<file path="src/rtl/mult_arbiter.sv">
// mult_arbiter: two-requester front end for a shared shift-add multiplier.
// Define MULT_ARB_RR_EN for round-robin arbitration; fixed priority otherwise.
module mult_arbiter #(
    parameter int WIDTH   = 16,
    parameter int TIMEOUT = 64
) (
    input  logic                 clk,
    input  logic                 reset,
    input  logic                 req0,
    input  logic                 req1,
    input  logic [WIDTH-1:0]     a0,
    input  logic [WIDTH-1:0]     b0,
    input  logic [WIDTH-1:0]     a1,
    input  logic [WIDTH-1:0]     b1,
    output logic                 done0,
    output logic                 done1,
    output logic [2*WIDTH-1:0]   result,
    output logic                 err,
    output logic                 busy,
    output logic                 mul_start,
    output logic [WIDTH-1:0]     mul_a,
    output logic [WIDTH-1:0]     mul_b,
    input  logic                 mul_done,
    input  logic [2*WIDTH-1:0]   mul_result
);

    typedef enum logic [1:0] {
        IDLE,
        LOAD,
        RUN,
        DONE
    } state_t;

    localparam logic [7:0] CNT_LAST = 8'(TIMEOUT - 1);

    state_t     state;
    state_t     state_nx;
    logic       owner;
    logic       grant;
    logic       any_req;
    logic       owner_req;
    logic       cnt_hit;
    logic [7:0] cnt;

    assign any_req   = req0 | req1;
    assign owner_req = owner ? req1 : req0;
    assign cnt_hit   = (cnt == CNT_LAST);

`ifdef MULT_ARB_RR_EN
    // last holds the requester served most recently; it loses a tie
    logic last;

    always_ff @(posedge clk) begin
        if (reset) begin
            last <= 1'b1;
        end else if (state == IDLE && any_req) begin
            last <= grant;
        end
    end

    assign grant = req1 & (~req0 | ~last);
`else
    assign grant = req1 & ~req0;
`endif

    always_ff @(posedge clk) begin
        if (reset) begin
            state <= IDLE;
        end else begin
            state <= state_nx;
        end
    end

    always_comb begin
        state_nx = state;
        unique case (state)
            IDLE: begin
                if (any_req) begin
                    state_nx = LOAD;
                end
            end
            LOAD: begin
                state_nx = RUN;
            end
            RUN: begin
                if (mul_done || cnt_hit) begin
                    state_nx = DONE;
                end
            end
            DONE: begin
                if (!owner_req) begin
                    state_nx = IDLE;
                end
            end
        endcase
    end

    always_comb begin
        busy      = (state != IDLE);
        mul_start = (state == LOAD);
        done0     = (state == DONE) && !owner;
        done1     = (state == DONE) && owner;
    end

    // operands are captured once per grant and held until the next one
    always_ff @(posedge clk) begin
        if (reset) begin
            owner  <= 1'b0;
            cnt    <= '0;
            result <= '0;
            err    <= 1'b0;
            mul_a  <= '0;
            mul_b  <= '0;
        end else begin
            unique case (state)
                IDLE: begin
                    if (any_req) begin
                        owner <= grant;
                        mul_a <= grant ? a1 : a0;
                        mul_b <= grant ? b1 : b0;
                    end
                end
                LOAD: begin
                    cnt <= '0;
                end
                RUN: begin
                    if (mul_done) begin
                        result <= mul_result;
                        err    <= 1'b0;
                    end else if (cnt_hit) begin
                        result <= '0;
                        err    <= 1'b1;
                    end else begin
                        cnt <= cnt + 8'd1;
                    end
                end
                DONE: begin
                end
            endcase
        end
    end

endmodule

</file>
<file path="config.mk">
export PLATFORM = ihp-sg13g2
export DESIGN_NAME = mult_arbiter
export DESIGN_NICKNAME = d
export VERILOG_FILES = /design/src/rtl/mult_arbiter.sv
export SDC_FILE = /design/constraint.sdc
export NUM_CORES = 1
export LEC_CHECK = 0
export BUFFER_PORTS_ARGS = -buffer_cell sg13g2_buf_2
export CORE_MARGIN = 22
export CORE_UTILIZATION = 40
export DETAILED_ROUTE_END_ITERATION = 16
export GPL_ROUTABILITY_DRIVEN = 0
export PLACE_DENSITY_LB_ADDON = 0.2
export SYNTH_ARGS = -nofsm -noshare
export SYNTH_HDL_FRONTEND = slang
export SYNTH_SLANG_ARGS = --single-unit
export TNS_END_PERCENT = 5
</file>
<file path="constraint.sdc">
create_clock -name clk -period 1.25 [get_ports clk]
set_input_delay 0.1875 -clock clk [delete_from_list [all_inputs] [get_ports clk]]
set_output_delay 0.1875 -clock clk [all_outputs]
set_load 0.01 [all_outputs]
</file>
# After elaboration in Yosys (flattened, before gate mapping)
# Cells that the tools add are included.
# W data, S select, Z words.
# totals
inputBits,101
regBits,76
out_inout_bits,69
elab_cells,46
# classes
add_sub_neg,1
reduce_logical,12
n_bitwise,3
muxes,14
n_eq_ne,9
# ops
cell,count
$mux W32,2
$mux W16,2
$mux W8,2
$pmux W8 S2,1
$ne A2 B2 Y1 const B,5
$add A8 B1 Y8 const B,1
$eq A8 B6 Y1 const B,1
$pmux W2 S4,1
$mux W2,3
$reduce_and A3 Y1,2
$reduce_bool A2 Y1,3
$eq A2 B2 Y1 const B,2
$reduce_and A2 Y1,2
$mux W1,3
$eq A2 B1 Y1 const B,1
$logic_and A1 B1 Y1,2
$logic_not A2 Y1,1
$and A1 B1 Y1,1
$logic_not A1 Y1,1
$logic_or A1 B1 Y1,1
$not A1 Y1,1
$or A1 B1 Y1,1

# Logic depth before layout (Yosys ltp)
# Gate-level depths: netlist (run 1).
# depth
depth_word,4
ltp_mapped,6

# Least setup slack after synthesis (run 1)
# Ideal clock, no wire load.
# synth_path
kind,register -> register
from,register cnt[2]
to,register result[10]
setup_time_ns,0.119
n_path_buf,2
t_arrival_ns,1.116
synth_period_minus_slack_ns,1.235
path_stages_with_launch,7
path_slack_ns,0.015
required_time_ns,1.131
cell_sequence,dfrbpq_1 -> nand4_1 -> nor4_2 -> o21ai_1 -> buf_4 -> buf_8 -> a21o_1
# synth_between
elab_chain_cells,3
# synth_lines
item,line_no,rtl
from (decl),43,logic [7:0] cnt;
from (signal assigned),134,cnt <= cnt + 8'd1;
$eq A8 B6 Y1,47,assign cnt_hit = (cnt == CNT_LAST);
$reduce_bool A2 Y1 (no source line),--,
$reduce_and A2 Y1 (no source line),--,
to (signal assigned),128,result <= mul_result;
to (decl),17,"output logic [2*WIDTH-1:0] result,"
# No other way between the ends.
# A chain may end at the register's enable or synchronous reset.

# Worst setup path after layout (run 1)
# layout_path
from,register cnt[0]
to,register cnt[7]
# layout_between
elab_chain_cells,4
word_cells_on_any_way,7
cone_classes,add/sub: 1; eq/ne: 2; mux: 3; reduce/logical: 1
# layout_lines
item,line_no,rtl
$add A8 B1 Y8,134,
$mux W8,130,end else if (cnt_hit) begin
$mux W8,127,if (mul_done) begin
$pmux W8 S2,115,unique case (state)
# Several ways; a longest one is shown, not always the timed one. The select of a mux whose other input is x is not followed.

==> qor.csv, run 1 <==
stage,metric,value,unit
floorplanning,Initial Util,40.6,%
routing,Total Wirelength,15600,µm
timing,fmax,0.854,GHz
routing,Metal3 WL,6820,µm
worst_setup_path,Setup crit end kind,flip-flop,
synthesis,post-synthesis compound-gate area fraction,8.20,%
routing,DR iter-0 viols,131,
worst_setup_path,Worst path max stage delay,0.21,ns
pwr,P_leak,504,nW
worst_setup_path,Worst setup SP type,flip-flop,
clocking,clock sinks,76,
floorplanning,die width,174,µm
synthesis,Simple-Gate Fraction of Synth Area,22.8,%
worst_setup_path,worst endpoint required time,1.44,ns
clocking,hold buffers post-CTS,0,
clocking,Clock transition at path regs,0.03,ns
routing,Via density,4.90,
worst_setup_path,Top Family by Delay on Critical Path,simple AND/OR/NAND/NOR gates,
worst_setup_path,Critical Path Fanout Max,5,
routing,Metal2 WL,8710,µm
timing,post-route minimum period,1.17,ns
worst_setup_path,CP cell instances,nand4_1 > buf_2 > nor3_1 > mux2_1 > nor4_1,
routing,drt wl/cell,23.4,µm
routing,drt pass-1 iters,4,
timing,final setup fails,0,
final_layout,Area Overhead vs Synth,39.9,%
synthesis,main combinational cell family by area after synthesis,simple AND/OR/NAND/NOR gates,
floorplanning,Well-Tap Cells,0,
synthesis,post-synthesis mux area share,9.89,%
clocking,cts bufs inserted,17,
clocking,CTS tree,done,
synthesis,Ys Warns,1,
timing,final setup TNS,0,ns
timing,final-report hold violation count,0,
timing,hold slack,0.0275,ns
global_routing,"Remaining Overflow, GRT",0,
synthesis,"FF+latch count, synth",76,
floorplanning,Die Height,174,µm
placed_design,DP HPWL,13000,µm
final_layout,most frequent cells in the layout,"buf_2, dfrbpq_1, tiehi, nor2_1, nor3_1",
final_layout,share of cells above drive strength 1,30.8,%
placed_design,Port Buffer Count,169,
global_routing,vias in the first global route,3621,
pwr,Pwr Density,646,nW/µm²
routing,Residual DRC,0,
timing,crit share post-route,93.7,%
floorplanning,I/O pins,170,
synthesis,"Seq/Total Area, Yosys",54.8,%
synthesis,most used flip-flop cell after synthesis,dfrbpq_1,
synthesis,xor/xnor share of the synthesized area,0,%
worst_setup_path,Setup CP Type,reg -> reg,
placed_design,placed cells,643,
run_status,failing checks,max-fanout violations,
worst_setup_path,CP Depth,5,
global_routing,global-route wire length before repair,24400,µm
final_layout,diodes inserted,0,
routing,via count,3261,
clocking,Worst-Skew Late Latency,0.33,ns
clocking,CTS max path bufs,2,
final_layout,"most common cell after layout, fill and taps aside",buf_2,
global_routing,initial antenna violation count,0,
pwr,total power,6.14,mW
worst_setup_path,CP Buf/Inv Count,1,
floorplanning,DIE AREA,30400,µm²
clocking,H-tree levels,4,
timing,Layout Skew,0.00748,ns
synthesis,Post-Synthesis Cells,377,
run_status,outcome,"complete, but fails checks",
clocking,CTS root buf,buf_4,
routing,Metal4 routed WL,68,µm
final_layout,"non-filler cells, final",666,
final_layout,Nets,765,
synthesis,Netlist cell types,25,
flow_run,Max-Cap Viols,0,
synthesis,syn_area_per_cell,18.0,µm²
routing,Final ANT Viol Nets,0,
min_path,type of the most critical hold path,in -> reg,
worst_setup_path,slowest CP cell,dfrbpq_1,
timing,RSZ-0062 raised after global routing,yes,
floorplanning,# rows,34,
timing,Worst-Margin Slew,0.213,ns
global_routing,largest net degree at the start of global routing,17,
global_routing,GRT Total Usage,7.13,%
pwr,Peak VDD IR,11.2,mV
worst_setup_path,CP Data Arrival Time,1.37,ns
final_layout,Filler cells,939,
timing,pins over their fanout limit,1,
timing,"Slew Viols, Final",0,
timing,worst rel slew slack,91.5,%
synthesis,mapped cell area,6790,µm²
floorplanning,Core ar.,16700,µm²
min_path,hold path cells,2,
worst_setup_path,reg2reg path depth,5,
-- flip-flops by register name (all words and copies together), names as in the netlist --
name,cells
mul_b,16
result,32
err,1
cnt,8
state,2
owner,1
mul_a,16
-- final timing paths --
path | slack, ns | to | startpoint
max | 0.08 | cnt[7] | cnt[0]
min | 0.03 | cnt[3] | reset
max reg2reg | 0.08 | cnt[7] | cnt[0]
min reg2reg | 0.31 | err | err
-- cell usage after synthesis, types with 3 or more instances --
cell type | count | area, µm²
dfrbpq_1 | 76 | 3720
nor2_1 | 75 | 544
nor3_1 | 40 | 363
mux2_1 | 37 | 671
and2_1 | 34 | 308
a21o_1 | 32 | 406
buf_1 | 21 | 152
a21oi_1 | 9 | 81.6
inv_1 | 9 | 49.0
nor4_1 | 8 | 87.1
nand2_1 | 7 | 50.8
nor2b_1 | 6 | 54.4
o21ai_1 | 6 | 54.4
buf_8 | 3 | 70.8
-- worst register-to-register path, delay by kind of cell, from the launching register on --
kind | cells | stage delay, ns
buffers and inverters | 1 | 0.15
AND/OR/NAND/NOR | 3 | 0.47
flip-flops | 1 | 0.21
multiplexers | 1 | 0.20
-- final cells by class --
cell class,count,area [µm²],share of cell area (%)
clock buffer,17,392,4.12
clock inverter,4,21.8,0.229
inverter,9,49.0,0.516
multi-input combinational,266,2790,29.4
sequential,76,3720,39.2
tie,76,552,5.80
timing repair buffer,218,1970,20.7
-- layer usage --
metal,track usage (%),vias up,part of all wire [%]
Metal1,-,1837,-
Metal2,17.8,1408,56
Metal3,11.5,16,44
Metal4,0,0,0.44
Metal5,0,-,0
-- what timing repair did --
action                                  in CTS  in global routing
setup buffers                                0                  2
endpoints found under the setup margin       1                 37
pin swaps                                    0                  1
gates resized for setup                      1                  4
-- cell families (layout without fill, tap and decap cells) --
kind of cell / Yosys count / in the layout
and+or+nand+nor: 181 / 181
DFF: 76 / 76
AOI/OAI and AO/OA: 48 / 48
muxes: 37 / 37
buffers and inverters: 34 / 248
other: 1 / 76
-- report_power, final --
group	switching, mW	internal (mW)
Clock	0.637	0.972
Sequential	0.0726	3.58
Combinational	0.442	0.437
-- per-stage QoR --
stage	setup WS [ns]	area, µm²	utilization [%]
2_1_floorplan	0.0152	7340	-
3_3_place_gp	0.113	9050	54.1
3_5_place_dp	0.0558	9050	54.1
4_1_cts	0.0233	9470	56.6
5_1_grt	-0.0379	9500	56.8
6_report	0.0790	9500	56.8
Note: power is estimated with default switching activity, not from simulation.
==> run 2, diff against run 1 <==
--- a/config.mk
+++ b/config.mk
@@ -11,6 +11,7 @@
 export DETAILED_ROUTE_END_ITERATION = 16
 export GPL_ROUTABILITY_DRIVEN = 0
 export PLACE_DENSITY_LB_ADDON = 0.2
+export RECOVER_POWER = 25
 export SYNTH_ARGS = -nofsm -noshare
 export SYNTH_HDL_FRONTEND = slang
 export SYNTH_SLANG_ARGS = --single-unit
==> qor.csv, run 2 (synthesis results as in run 1) <==
stage,metric,value,unit,change
final_layout,Largest regs,"result x32, mul_a x16, mul_b x16",,unchanged
worst_setup_path,RR Endpoint,cnt[7],,unchanged
clocking,clock sinks,76,,unchanged
final_layout,Area Overhead vs Synth,39.0,%,was 39.9%
final_layout,max reg flops,32,,unchanged
worst_setup_path,Reg2Reg Setup Slack,0.09,ns,was 0.08 ns
timing,final setup margin,0.0897,ns,was 0.0790 ns
worst_setup_path,Top Family by Delay on Critical Path,simple AND/OR/NAND/NOR gates,,unchanged
global_routing,GRT Total Usage,7.13,%,unchanged
timing,final-report hold violation count,0,,unchanged
final_layout,Nets,765,,unchanged
run_status,failing checks,max-fanout violations,,unchanged
clocking,Clock transition at path regs,0.03,ns,about the same
worst_setup_path,Worst path max stage delay,0.21,ns,about the same
routing,drt pass-1 iters,4,,unchanged
final_layout,share of cells above drive strength 1,25.8,%,was 30.8%
min_path,HP Start,reset,,unchanged
routing,drt wl/cell,23.3,µm,was 23.4 µm
routing,Total Wirelength,15500,µm,was 15600 µm
placed_design,placed inst area,9050,µm²,unchanged
timing,pins over their fanout limit,1,,unchanged
final_layout,FF/Latch Area,3720,µm²,unchanged
placed_design,DP HPWL,13000,µm,unchanged
routing,via count,3257,,was 3261
final_layout,most frequent cells in the layout,"buf_2, dfrbpq_1, tiehi, nor2_1, buf_1",,"was buf_2, dfrbpq_1, tiehi, nor2_1, nor3_1"
clocking,cts bufs inserted,17,,unchanged
pwr,Peak VDD IR,11.2,mV,about the same
timing,fmax,0.862,GHz,was 0.854 GHz
clocking,hold buffers post-CTS,0,,unchanged
global_routing,vias in the first global route,3621,,unchanged
routing,Via density,4.89,,was 4.90
clocking,H-tree levels,4,,unchanged
min_path,Hold Path End,cnt[3],,unchanged
clocking,CTS tree,done,,unchanged
timing,RSZ-0062 raised after global routing,yes,,unchanged
clocking,Worst-Skew Late Latency,0.33,ns,about the same
floorplanning,Die Height,174,µm,unchanged
global_routing,initial antenna violation count,0,,unchanged
worst_setup_path,worst endpoint required time,1.44,ns,about the same
clocking,CTS root buf,buf_4,,unchanged
timing,hold slack,0.0240,ns,was 0.0275 ns
worst_setup_path,Worst setup SP type,flip-flop,,unchanged
worst_setup_path,CP Buf/Inv Count,1,,unchanged
worst_setup_path,slowest CP cell,dfrbpq_1,,unchanged
final_layout,multi-input logic area,2790,µm²,unchanged
timing,crit share post-route,92.8,%,was 93.7%
final_layout,diodes inserted,0,,unchanged
flow_run,Max-Cap Viols,0,,unchanged
worst_setup_path,RR Startpoint,cnt[0],,unchanged
timing,final setup fails,0,,unchanged
routing,DR iter-0 viols,135,,was 131
pwr,P_leak,502,nW,was 504 nW
clocking,CTS max path bufs,2,,unchanged
floorplanning,Well-Tap Cells,0,,unchanged
timing,Worst-Margin Slew,0.213,ns,about the same
final_layout,design area,9440,µm²,was 9500 µm²
final_layout,Filler cells,957,,was 939
worst_setup_path,Setup crit end kind,flip-flop,,unchanged
floorplanning,Initial Util,40.6,%,unchanged
timing,"Slew Viols, Final",0,,unchanged
worst_setup_path,Setup CP Type,reg -> reg,,unchanged
pwr,Pwr Density,648,nW/µm²,was 646 nW/µm²
worst_setup_path,Critical Path Fanout Max,5,,unchanged
timing,final setup TNS,0,ns,unchanged
timing,post-route minimum period,1.16,ns,was 1.17 ns
routing,Final ANT Viol Nets,0,,unchanged
final_layout,largest reg by FF count,result,,unchanged
timing,worst rel slew slack,91.5,%,about the same
worst_setup_path,CP cell instances,nand4_1 > buf_2 > nor3_1 > mux2_1 > nor4_1,,unchanged
min_path,hold path cells,2,,unchanged
global_routing,largest net degree at the start of global routing,17,,unchanged
floorplanning,die width,174,µm,unchanged
final_layout,"most common cell after layout, fill and taps aside",buf_2,,unchanged
global_routing,global-route wire length before repair,24400,µm,unchanged
min_path,type of the most critical hold path,in -> reg,,unchanged
floorplanning,Core ar.,16700,µm²,unchanged
worst_setup_path,reg2reg path depth,5,,unchanged
global_routing,"Remaining Overflow, GRT",0,,unchanged
floorplanning,# rows,34,,unchanged
routing,Residual DRC,0,,unchanged
worst_setup_path,CP Data Arrival Time,1.35,ns,was 1.37 ns
floorplanning,I/O pins,170,,unchanged
placed_design,setup slack at placement,0.0558,ns,unchanged
pwr,total power,6.11,mW,was 6.14 mW
floorplanning,DIE AREA,30400,µm²,unchanged
placed_design,Port Buffer Count,169,,unchanged
run_status,outcome,"complete, but fails checks",,unchanged
timing,Layout Skew,0.00752,ns,was 0.00748 ns
## run 2: power breakdown
group / internal [mW] / total (mW) / switching [mW]
Sequential: 3.58 / 3.65 / 0.0707
Combinational: 0.415 / 0.857 / 0.442
Clock: 0.972 / 1.61 / 0.636
Total: 4.97 / 6.11 / 1.15
## run 2: per-stage QoR
stage / cells / utilization (%)
final: 666 / 56.5
after global routing: 666 / 56.5
after CTS: 664 / 56.6
after detailed placement: 643 / 54.1
after global placement: 643 / 54.1
after floorplan: 452 / -
## run 2: layer usage
metal   GRT usage [%]  routed length, µm
Metal2           17.8               8670
Metal3           11.5               6800
Metal4              0                 70
Metal5              0                  0
## run 2: how the worst max path moves through the flow
stage	cells after the start	from	endpoint	slack, ns
after floorplan	6	cnt[2]	result[10]	0.02
after global placement	6	cnt[1]	result[28]	0.11
after detailed placement	6	cnt[1]	result[28]	0.06
after CTS	3	state[0]	mul_start	0.02
after global routing	6	state[0]	mul_b[3]	-0.04
final	5	cnt[0]	cnt[7]	0.09
## run 2: final cells by class
| class | count | share of cell area [%] |
|---|---|---|
| timing repair buffer | 218 | 20.2 |
| inverter | 9 | 0.519 |
| tie | 76 | 5.84 |
| multi-input combinational | 266 | 29.6 |
| clock buffer | 17 | 4.15 |
| clock inverter | 4 | 0.231 |
| sequential | 76 | 39.4 |
## run 2: repair_timing
item / in CTS / in global routing
gates resized for setup: 1 / 4
setup buffers: 0 / 2
pin swaps: 0 / 1
endpoints found under the setup margin: 1 / 37
==> run 3, diff against run 2 <==
--- a/config.mk
+++ b/config.mk
@@ -12,6 +12,7 @@
 export GPL_ROUTABILITY_DRIVEN = 0
 export PLACE_DENSITY_LB_ADDON = 0.2
 export RECOVER_POWER = 25
+export REMOVE_ABC_BUFFERS = 1
 export SYNTH_ARGS = -nofsm -noshare
 export SYNTH_HDL_FRONTEND = slang
 export SYNTH_SLANG_ARGS = --single-unit
==> qor.csv, run 3 (synthesis results as in run 1) <==
stage,metric,value,unit,change
routing,Final ANT Viol Nets,0,,unchanged
final_layout,share of cells above drive strength 1,26.6,%,was 25.8%
worst_setup_path,Critical Path Fanout Max,5,,unchanged
clocking,hold buffers post-CTS,0,,unchanged
clocking,clock sinks,76,,unchanged
global_routing,vias in the first global route,3718,,was 3621
worst_setup_path,worst endpoint required time,1.44,ns,about the same
placed_design,Port Buffer Count,169,,unchanged
routing,drt pass-1 iters,4,,unchanged
placed_design,placed inst area,9040,µm²,was 9050 µm²
global_routing,"Remaining Overflow, GRT",0,,unchanged
final_layout,Area Overhead vs Synth,38.8,%,was 39.0%
timing,crit share post-route,93.4,%,was 92.8%
final_layout,most frequent cells in the layout,"buf_2, tiehi, nor2_1, dfrbpq_1, buf_1",,"was buf_2, dfrbpq_1, tiehi, nor2_1, buf_1"
worst_setup_path,Worst setup SP type,flip-flop,,unchanged
worst_setup_path,RR Startpoint,cnt[0],,unchanged
final_layout,max reg flops,32,,unchanged
timing,Worst-Margin Slew,0.244,ns,was 0.213 ns
floorplanning,die width,174,µm,unchanged
final_layout,design area,9430,µm²,was 9440 µm²
clocking,CTS max path bufs,2,,unchanged
clocking,H-tree levels,4,,unchanged
routing,via count,3320,,was 3257
min_path,HP Start,reset,,unchanged
clocking,Worst-Skew Late Latency,0.33,ns,about the same
timing,hold slack,0.0597,ns,was 0.0240 ns
floorplanning,Initial Util,40.6,%,unchanged
routing,DR iter-0 viols,108,,was 135
final_layout,diodes inserted,0,,unchanged
timing,final setup fails,0,,unchanged
floorplanning,I/O pins,170,,unchanged
floorplanning,DIE AREA,30400,µm²,unchanged
floorplanning,Die Height,174,µm,unchanged
final_layout,"most common cell after layout, fill and taps aside",buf_2,,unchanged
placed_design,DP HPWL,13800,µm,was 13000 µm
timing,final setup TNS,0,ns,unchanged
floorplanning,Core ar.,16700,µm²,unchanged
worst_setup_path,CP Data Arrival Time,1.35,ns,about the same
routing,Total Wirelength,16300,µm,was 15500 µm
global_routing,global-route wire length before repair,24900,µm,was 24400 µm
timing,RSZ-0062 raised after global routing,no,,was yes
routing,Via density,4.99,,was 4.89
final_layout,"non-filler cells, final",665,,was 666
clocking,CTS tree,done,,unchanged
worst_setup_path,critical path launch point,cnt[0],,unchanged
global_routing,initial antenna violation count,0,,unchanged
flow_run,Max-Cap Viols,0,,unchanged
final_layout,largest reg by FF count,result,,unchanged
timing,fmax,0.857,GHz,was 0.862 GHz
global_routing,GRT Total Usage,7.38,%,was 7.13%
timing,"Slew Viols, Final",0,,unchanged
run_status,outcome,"complete, but fails checks",,unchanged
timing,post-route minimum period,1.17,ns,was 1.16 ns
timing,final-report hold violation count,0,,unchanged
run_status,failing checks,max-fanout violations,,unchanged
floorplanning,# rows,34,,unchanged
min_path,type of the most critical hold path,in -> reg,,unchanged
timing,pins over their fanout limit,1,,unchanged
placed_design,setup slack at placement,-0.0104,ns,was 0.0558 ns
final_layout,Nets,764,,was 765
timing,final setup margin,0.0827,ns,was 0.0897 ns
final_layout,Largest regs,"result x32, mul_a x16, mul_b x16",,unchanged
pwr,Pwr Density,649,nW/µm²,was 648 nW/µm²
worst_setup_path,Setup crit end kind,flip-flop,,unchanged
placed_design,placed cells,644,,was 643
clocking,CTS root buf,buf_4,,unchanged
clocking,Clock transition at path regs,0.03,ns,about the same
clocking,# Post-CTS Setup Buffers,0,,unchanged
floorplanning,Well-Tap Cells,0,,unchanged
final_layout,Filler cells,942,,was 957
routing,drt wl/cell,24.5,µm,was 23.3 µm
worst_setup_path,Setup CP Type,reg -> reg,,unchanged
timing,worst rel slew slack,90.3,%,was 91.5%
pwr,Peak VDD IR,15.2,mV,was 11.2 mV
timing,Layout Skew,0.00405,ns,was 0.00752 ns
clocking,cts bufs inserted,17,,unchanged
global_routing,largest net degree at the start of global routing,17,,unchanged
routing,Residual DRC,0,,unchanged
pwr,P_leak,504,nW,was 502 nW
run 3: timing repair:
| item | 4_1_cts | 5_1_grt |
|---|---|---|
| endpoints found under the setup margin | 8 | 39 |
| gates resized for setup | 1 | 10 |
| pin swaps | 0 | 1 |
run 3: worst paths after layout:
path                               end  slack (ns)  cells past startpoint
worst max register to register  cnt[7]        0.08                      5
worst min register to register     err        0.29                      2
worst max-delay path            cnt[7]        0.08                      5
worst min-delay path            cnt[3]        0.06                      2
run 3: power by group:
group          switching, mW  internal, mW
registers             0.0781          3.58
clock network          0.629         0.972
logic                  0.449         0.413
run 3: critical path, stage by stage, from the launching register on:
cell and delay, ns:
dfrbpq_1 0.21, nand4_1 0.20, buf_1 0.16, nor3_2 0.14, mux2_1 0.19, nor4_1 0.13
run 3: metal layers:
| layer | wire [µm] | up-vias | GRT usage, % |
|---|---|---|---|
| Metal1 | - | 1835 | - |
| Metal3 | 8030 | 24 | 12.8 |
| Metal4 | 78 | 0 | 0 |
| Metal5 | 0 | - | 0 |
| Metal2 | 8150 | 1461 | 17.1 |
run 3: final cells by class:
class                   instances  area [µm²]  area share (%)
tie cells                      76         552            5.85
clock buffers                  17         392            4.16
flip-flops and latches         76        3720            39.5
clock inverters                 4        21.8           0.231
multi-input cells             266        2800            29.7
repair buffers                217        1890            20.0
inverters                       9        49.0           0.520
run 3: through the flow:
step,utilization (%),power [mW]
final,56.4,6.12
after global routing,56.4,6.38
after CTS,56.5,6.19
after detailed placement,54.0,4.57
after global placement,54.0,4.55
after floorplan,-,4.09
